[config.mk]
export PLATFORM = ihp-sg13g2
export DESIGN_NAME = mux_scan_sequencer
export DESIGN_NICKNAME = d
export VERILOG_FILES = /design/src/rtl/mux_scan_sequencer.sv
export SDC_FILE = /design/constraint.sdc
export NUM_CORES = 1
export LEC_CHECK = 0
export ABC_AREA = 1
export BUFFER_PORTS_ARGS = -buffer_cell sg13g2_buf_2
export CAP_MARGIN = 10
export CORE_ASPECT_RATIO = 0.9
export CORE_MARGIN = 25
export CORE_UTILIZATION = 41
export CTS_CLUSTER_DIAMETER = 50
export DETAILED_ROUTE_END_ITERATION = 16
export PLACE_DENSITY_LB_ADDON = 0.2
export SLEW_MARGIN = 15
export SYNTH_ARGS = -nofsm -noshare
export SYNTH_HDL_FRONTEND = slang
export SYNTH_SLANG_ARGS = --single-unit
[constraint.sdc]
create_clock -name clk_i -period 4.35 [get_ports clk_i]
set_input_delay 0.87 -clock clk_i [delete_from_list [all_inputs] [get_ports clk_i]]
set_output_delay 0.87 -clock clk_i [all_outputs]
set_load 0.03 [all_outputs]
[src/rtl/mux_scan_sequencer.sv]
// mux_scan_sequencer: steps the analog mux SPI interface through a table of TX/RX addresses, settling and measuring at each step.
module mux_scan_sequencer #(
  parameter int DEPTH          = 16,
  parameter int SETTLE_CYCLES  = 500,
  parameter int TIMEOUT_CYCLES = 65535
) (
  input  logic        clk_i,
  input  logic        rst_i,
  input  logic        cfg_we_i,
  input  logic [3:0]  cfg_addr_i,
  input  logic [15:0] cfg_data_i,
  input  logic [4:0]  num_steps_i,
  input  logic        loop_i,
  input  logic        start_i,
  input  logic        abort_i,
  output logic        busy_o,
  output logic        done_o,
  output logic        err_o,
  output logic [3:0]  step_o,
  output logic        mux_en_o,
  input  logic        mux_done_i,
  output logic [3:0]  TX1_addr_o,
  output logic [3:0]  TX2_addr_o,
  output logic [3:0]  RX1_addr_o,
  output logic [3:0]  RX2_addr_o,
  output logic        meas_start_o,
  input  logic        meas_done_i
);
  localparam int AW = DEPTH > 1 ? $clog2(DEPTH) : 1;
  localparam int SW = $clog2(SETTLE_CYCLES + 2);
  localparam int TW = $clog2(TIMEOUT_CYCLES + 1);
  typedef enum logic [3:0] {
    S_IDLE, S_LOAD, S_WAIT_MUX, S_SETTLE, S_MEASURE, S_WAIT_MEAS, S_NEXT, S_DONE, S_ERROR
  } state_t;
  state_t          r_state, w_next;
  logic [15:0]     r_tab [DEPTH];
  logic [3:0]      r_step, w_step_nxt;
  logic [4:0]      r_num;
  logic            r_loop, r_err;
  logic [SW-1:0]   r_settle;
  logic [TW-1:0]   r_tmo;
  logic [15:0]     r_addr;
  logic            w_start_ok, w_last, w_tmo, w_settled, w_accept;
  assign w_start_ok = (num_steps_i != 5'd0) && (num_steps_i <= 5'(DEPTH));
  assign w_last     = {1'b0, r_step} == r_num - 5'd1;
  assign w_tmo      = r_tmo == TW'(TIMEOUT_CYCLES - 1);
  assign w_settled  = r_settle == SW'(SETTLE_CYCLES - 1);
  assign w_accept   = r_state == S_IDLE && w_next == S_LOAD;
  assign w_step_nxt = (r_state == S_NEXT && !w_last) ? r_step + 4'd1 : 4'd0;
  always_comb begin
    w_next = r_state;
    case (r_state)
      S_IDLE:      if (start_i) w_next = w_start_ok ? S_LOAD : S_ERROR;
      S_LOAD:      w_next = S_WAIT_MUX;
      // a done arriving together with the timeout still counts as success
      S_WAIT_MUX:  w_next = mux_done_i ? (SETTLE_CYCLES == 0 ? S_MEASURE : S_SETTLE) : w_tmo ? S_ERROR : S_WAIT_MUX;
      S_SETTLE:    if (w_settled) w_next = S_MEASURE;
      S_MEASURE:   w_next = S_WAIT_MEAS;
      S_WAIT_MEAS: w_next = meas_done_i ? S_NEXT : w_tmo ? S_ERROR : S_WAIT_MEAS;
      S_NEXT:      w_next = (!w_last || r_loop) ? S_LOAD : S_DONE;
      default:     w_next = S_IDLE;
    endcase
    if (abort_i) w_next = S_IDLE;
  end
  always_ff @(posedge clk_i or posedge rst_i) begin
    if (rst_i) begin
      r_state  <= S_IDLE;
      r_step   <= '0;
      r_num    <= '0;
      r_loop   <= 1'b0;
      r_err    <= 1'b0;
      r_settle <= '0;
      r_tmo    <= '0;
      r_addr   <= '0;
    end else begin
      r_state  <= w_next;
      r_settle <= (r_state == S_SETTLE) ? r_settle + SW'(1) : '0;
      r_tmo    <= (r_state == S_WAIT_MUX || r_state == S_WAIT_MEAS) ? r_tmo + TW'(1) : '0;
      if (w_next == S_LOAD) begin
        r_step <= w_step_nxt;
        r_addr <= r_tab[w_step_nxt[AW-1:0]];
      end
      if (w_accept) begin
        r_num  <= num_steps_i;
        r_loop <= loop_i;
      end
      if (w_next == S_ERROR) r_err <= 1'b1;
      else if (w_accept) r_err <= 1'b0;
    end
  end
  always_ff @(posedge clk_i)
    if (cfg_we_i && r_state == S_IDLE && {1'b0, cfg_addr_i} < 5'(DEPTH))
      r_tab[cfg_addr_i[AW-1:0]] <= cfg_data_i;
  assign busy_o       = r_state != S_IDLE;
  assign done_o       = r_state == S_DONE;
  assign err_o        = r_err;
  assign step_o       = r_step;
  assign mux_en_o     = r_state == S_LOAD;
  assign meas_start_o = r_state == S_MEASURE;
  assign {TX1_addr_o, TX2_addr_o, RX1_addr_o, RX2_addr_o} = r_addr;
endmodule

# Word-level counts from Yosys, hierarchy flattened
# Memory sizes are Yosys's and may differ from the RTL's. A register that Yosys moved wholly into a read port is not among the register bits.
# Cells that the tools add are included.
dict set report totals {
  ff_bits 40
  ramBits 256
  input_bits 33
  out_inout_bits 25
  word_cells 53
  memories 1
}
dict set report op_classes {
  addsub 4
  order_cmp 1
  n_eq_ne 12
  mux 17
  n_reduce_logical 11
}
# memory depth word_bits rd rd_clocked_by_memory_dff wr line_no
set memory_table {}
lappend memory_table {r_tab 16 16 1 1 1 36} ;# logic [15:0] r_tab [DEPTH];
# cell count
set op_table {}
lappend op_table {{$mux 4} 9}
lappend op_table {{$pmux 4 s7} 1}
lappend op_table {{$add 16x1->16 const B} 1}
lappend op_table {{$eq 16x16->1 const B} 1}
lappend op_table {{$eq 4x3->1 const B} 4}
lappend op_table {{$mux 16} 1}
lappend op_table {{$add 9x1->9 const B} 1}
lappend op_table {{$eq 9x9->1 const B} 1}
lappend op_table {{$mux 9} 1}
lappend op_table {{$eq 4x1->1 const B} 2}
lappend op_table {{$eq 4x2->1 const B} 2}
lappend op_table {{$eq 4x5->1} 1}
lappend op_table {{$le 5x5->1 const B} 1}
lappend op_table {{$reduce_bool 5->1} 1}
lappend op_table {{$sub 5x1->5 const B} 1}
lappend op_table {{$add 4x1->4 const B} 1}
lappend op_table {{$eq 4x4->1 const B} 1}
lappend op_table {{$logic_and 1x1->1} 4}
lappend op_table {{$logic_not 4->1} 1}
lappend op_table {{$mux 1} 4}
lappend op_table {{$reduce_bool 4->1} 1}
lappend op_table {{$mux 3} 1}
lappend op_table {{$logic_or 1x1->1} 2}
lappend op_table {{$reduce_bool 2->1} 1}
lappend op_table {{$logic_not 1->1} 1}

# Longest topological paths before layout
dict set report logic_depth {
  depth_word 11
  depth_mapped 19
}

# Worst setup path before layout
# Ideal clock, no wire load.
dict set report synth_timing {
  path_type {input-to-reg}
  start {input num_steps_i[1]}
  end {register r_num[0]}
  setup_time_ns 0.120
  t_arrival_ns 1.785
  t_required_ns 4.230
  setup_slack_ns 2.445
  cell_stages 13
  path_cell_list {inv_1 > nand3_1 > a21oi_1 > nand2_1 > nand3_1 > nand2b_1 > nor2_2 > buf_8 > inv_8 > nor2_2 > buf_8 > nor2_2 > a21oi_2}
}
dict set report synth_between {
  elab_chain_cells 8
}
# element line_no
set synth_lines {}
lappend synth_lines {{start, declared} 12} ;# input logic [4:0] num_steps_i,
lappend synth_lines {{$le 5x5->1 / $reduce_bool 5->1 (equally long branches)} 44} ;# assign w_start_ok = (num_steps_i != 5'd0) && (num_steps_i <= 5'(DEPTH));
lappend synth_lines {{$logic_and 1x1->1 (*)} 44}
lappend synth_lines {{$mux 4 (*) (2 in a row)} 53} ;# S_IDLE: if (start_i) w_next = w_start_ok ? S_LOAD : S_ERROR;
lappend synth_lines {{$pmux 4 s7 (*)} 52} ;# case (r_state)
lappend synth_lines {{$mux 4 (*)} 63} ;# if (abort_i) w_next = S_IDLE;
lappend synth_lines {{$eq 4x1->1 (*)} 48} ;# assign w_accept = r_state == S_IDLE && w_next == S_LOAD;
lappend synth_lines {{$logic_and 1x1->1 (*)} 48}
lappend synth_lines {{end signal, assigned} 84} ;# r_num <= num_steps_i;
lappend synth_lines {{end, declared} 38} ;# logic [4:0] r_num;
# Mark *: on every way between the ends. The rest lies on a longest branch, timed or not.
# A chain may end at the register's enable or synchronous reset.

# Final worst setup path
dict set report layout_timing {
  start {register r_num[0]}
  end {register r_addr[2] (read register of r_tab)}
}
dict set report layout_between {
  elab_chain_cells 8
}
# element line_no
set layout_lines {}
lappend layout_lines {{$sub 5x1->5 (*)} 45} ;# assign w_last = {1'b0, r_step} == r_num - 5'd1;
lappend layout_lines {{$eq 4x5->1 (*)} 45}
lappend layout_lines {{$logic_not 1->1 (*)} {49, 60}}
lappend layout_lines {{$logic_or 1x1->1} 60} ;# S_NEXT: w_next = (!w_last || r_loop) ? S_LOAD : S_DONE;
lappend layout_lines {{$mux 3} 60}
lappend layout_lines {{$pmux 4 s7} 52}
lappend layout_lines {{$mux 4} 63}
lappend layout_lines {{$eq 4x1->1} 79} ;# if (w_next == S_LOAD) begin
lappend layout_lines {{end, declared} 42} ;# logic [15:0] r_addr;
# Marked as above.

==> impl_metrics.ini <==
[setup_path]
path_max_fanout = 8
cp-start-kind = register
path_class = reg -> reg
reg2reg_from = r_num[0]
r2r_setup_slack_ps = 1640
crit-reg2reg-capture = r_addr[2]
startpoint = r_num[0]
endpoint_kind = register
crit_arrival_ps = 2870
cp-endpoint = r_addr[2]
ff2ff_path_depth = 18
critical_path_required_ps = 4510

[finish]
final_util_pct = 50.1
area_delta_synth_final_pct = 19.8
fillerInstances = 3975
nets = 2289
num_antenna_cells = 0
layout_commonest_cell = nand2_1
drive_above_1_share_pct = 8.70
mostFrequentLayoutCells = nand2_1 (352), dfrbpq_1 (312), o21ai_1 (271)

[grt]
grt_pass1_wl_mm = 91.7
antenna_found_initial = 0
grtUsagemetal4_pct = 0
grt_pass1_vias = 13573
grt_max_degree = 9
use_metal2_pct = 18.1
overflow = 0
globalRoutemetal3Util_pct = 13.7
grt_usage_pct = 7.85
busiest_layer = Metal2

[clock_tree]
clock_path_buffers = 3
cts_num_sinks = 312
cts_resized = 0
post-cts-setup-buffer-count = 0
cts_max_level = 3
hold_buffers = 0
numCtsBuffers = 60
clk_latency_ps = 290
cts_tree = built
cts-root-buf = buf_16
cts.clk_slew.worst_paths_ps = 20

[sta]
setup-violations-final = 0
fmax_mhz = 369
drv_fanout = 0
final_hold_viol_count = 0
setup_tns_ps = 0
min_period_over_period_pct = 62.4
slew_violations = 0
finalClockSkew_ps = 7.28
fin_crit_ps = 2710
timing.hold.ws_ps = 276
rsz0062_at_grt = no
slew_headroom_pct = 84.8
worstMarginPinSlew_ps = 382

[power_and_ir_drop]
p_leak_nw = 2310
power_w = 0.00988
pwr_density_cell_nw_per_um2 = 290
irDropWorstVdd_mv = 7.81

[route]
drt_iter0_drc = 614
drc_errors = 0
firstDrtPassIters = 5
wirelength_mm = 59.7
ant_nets = 0
avgViaCountPerCell = 5.75
detail_route.wl_per_cell_um = 26.0
vias = 13215

[yosys]
seq_area_frac_synth_pct = 53.6
synthCells = 1822
ys_ff_latch = 312
yosys_warnings = 1
netlist_area_um2 = 28500
postSynthAreaPerCell_um2 = 15.6
synth.distinct_cells = 35

[placement]
place_hpwl_mm = 45.1
globalplace.congestion = 0.511
place.port_buffers = 57

[floorplan]
initial_core_util_pct = 41.8
n_tap_cell = 0
core_area_um2 = 68200
die_h_um = 300
die-area_um2 = 98400
row_count = 65
num_io_pins = 58
dieWidth_um = 328

[status]
status = finished clean

[job]
drv_cap = 0

[worst_hold_path]
hold_path.class = reg -> reg
[kinds of logic (layout without fill, tap and decap cells)]
group,after synthesis,after routing,synth area share [%]
other,1,256,0.0255
buffers and inverters,251,472,7.57
AND/OR/NAND/NOR,962,962,29.1
flip-flops,312,312,53.6
AO/OA/AOI/OAI,290,290,9.30
multiplexers,1,1,0.0637
XOR/XNOR,5,5,0.255
[flip-flops by register name, indices dropped and copies added, names as in the netlist]
| signal | count |
|---|---|
| r_state | 4 |
| r_addr | 16 |
| r_loop | 1 |
| r_tmo | 16 |
| r_num | 5 |
| r_settle | 9 |
| r_tab | 256 |
| err_o | 1 |
| step_o | 4 |
[area by class of cell]
type                       instances  area, um2  area share [%]
multi-input combinational       1258      11000            32.4
timing repair buffer             255       1950            5.72
sequential                       312      15300            44.8
clock inverter                    33        238           0.696
inverter                         113        670            1.96
tie                              256       1860            5.44
clock buffer                      71       3090            9.05
[through the flow]
stage	cell area (um2)	worst slack, ps	std cells
5_1_grt	34100	1390	2298
3_5_place_dp	30800	1660	2194
4_1_cts	34100	1620	2298
2_1_floorplan	30300	2290	2077
3_3_place_gp	30800	1690	2194
6_report	34100	1640	2298
[where the power goes]
part | switching (W) | internal [W] | total, W
Combinational | 0.000677 | 0.000554 | 0.00123
Sequential | 0.000286 | 0.00501 | 0.00530
Clock | 0.00104 | 0.00231 | 0.00335
Total | 0.00201 | 0.00787 | 0.00988
[routing by layer]
metal	routed length [um]	part of all wire, %
Metal5	0	0
Metal4	1070	1.8
Metal3	28400	48
Metal2	30200	51
[cells in the mapped netlist (all sizes together)]
library cell	count	area share, %
nor2b	9	0.32
xnor2	4	0.20
nor2	48	1.3
o21ai	271	8.6
and3	4	0.18
inv	113	2.3
nand2	369	9.6
xor2	1	0.051
buf	138	5.2
a21o	2	0.089
nand3	230	7.3
nor3	27	1.1
nand3b	3	0.13
a21oi	16	0.55
tiehi	1	0.025
a22oi	1	0.038
dfrbpq	312	54
nor4	3	0.19
mux2	1	0.064
nand4	61	2.3
nand2b	204	6.5
and2	4	0.13
[critical path, cell delays in order (launching register included)]
cell and delay (ps):
dfrbpq_1 220, nor2_2 110, xnor2_1 110, nand2_1 70
nand2_1 50, nor2b_2 40, nand2_2 70, buf_1 130
nand3_1 330, buf_1 270, inv_8 60, buf_1 210
buf_1 240, buf_1 220, nand2b_1 90, nand3_1 50
nand3_1 90, nand3_1 120, a21oi_1 80
[how the worst min path moves through the flow]
stage / from / endpoint / slack, ps / cells past startpoint
after detailed placement: r_settle[0] / r_settle[0] / 270 / 1
final: r_settle[0] / r_settle[0] / 280 / 1
after floorplan: r_settle[0] / r_settle[0] / 250 / 1
after global placement: r_settle[0] / r_settle[0] / 260 / 1
after CTS: r_settle[0] / r_settle[0] / 280 / 1
after global routing: r_tab[11][14] / r_tab[11][14] / 290 / 2
No activity file was read; power rests on OpenSTA's default activity.
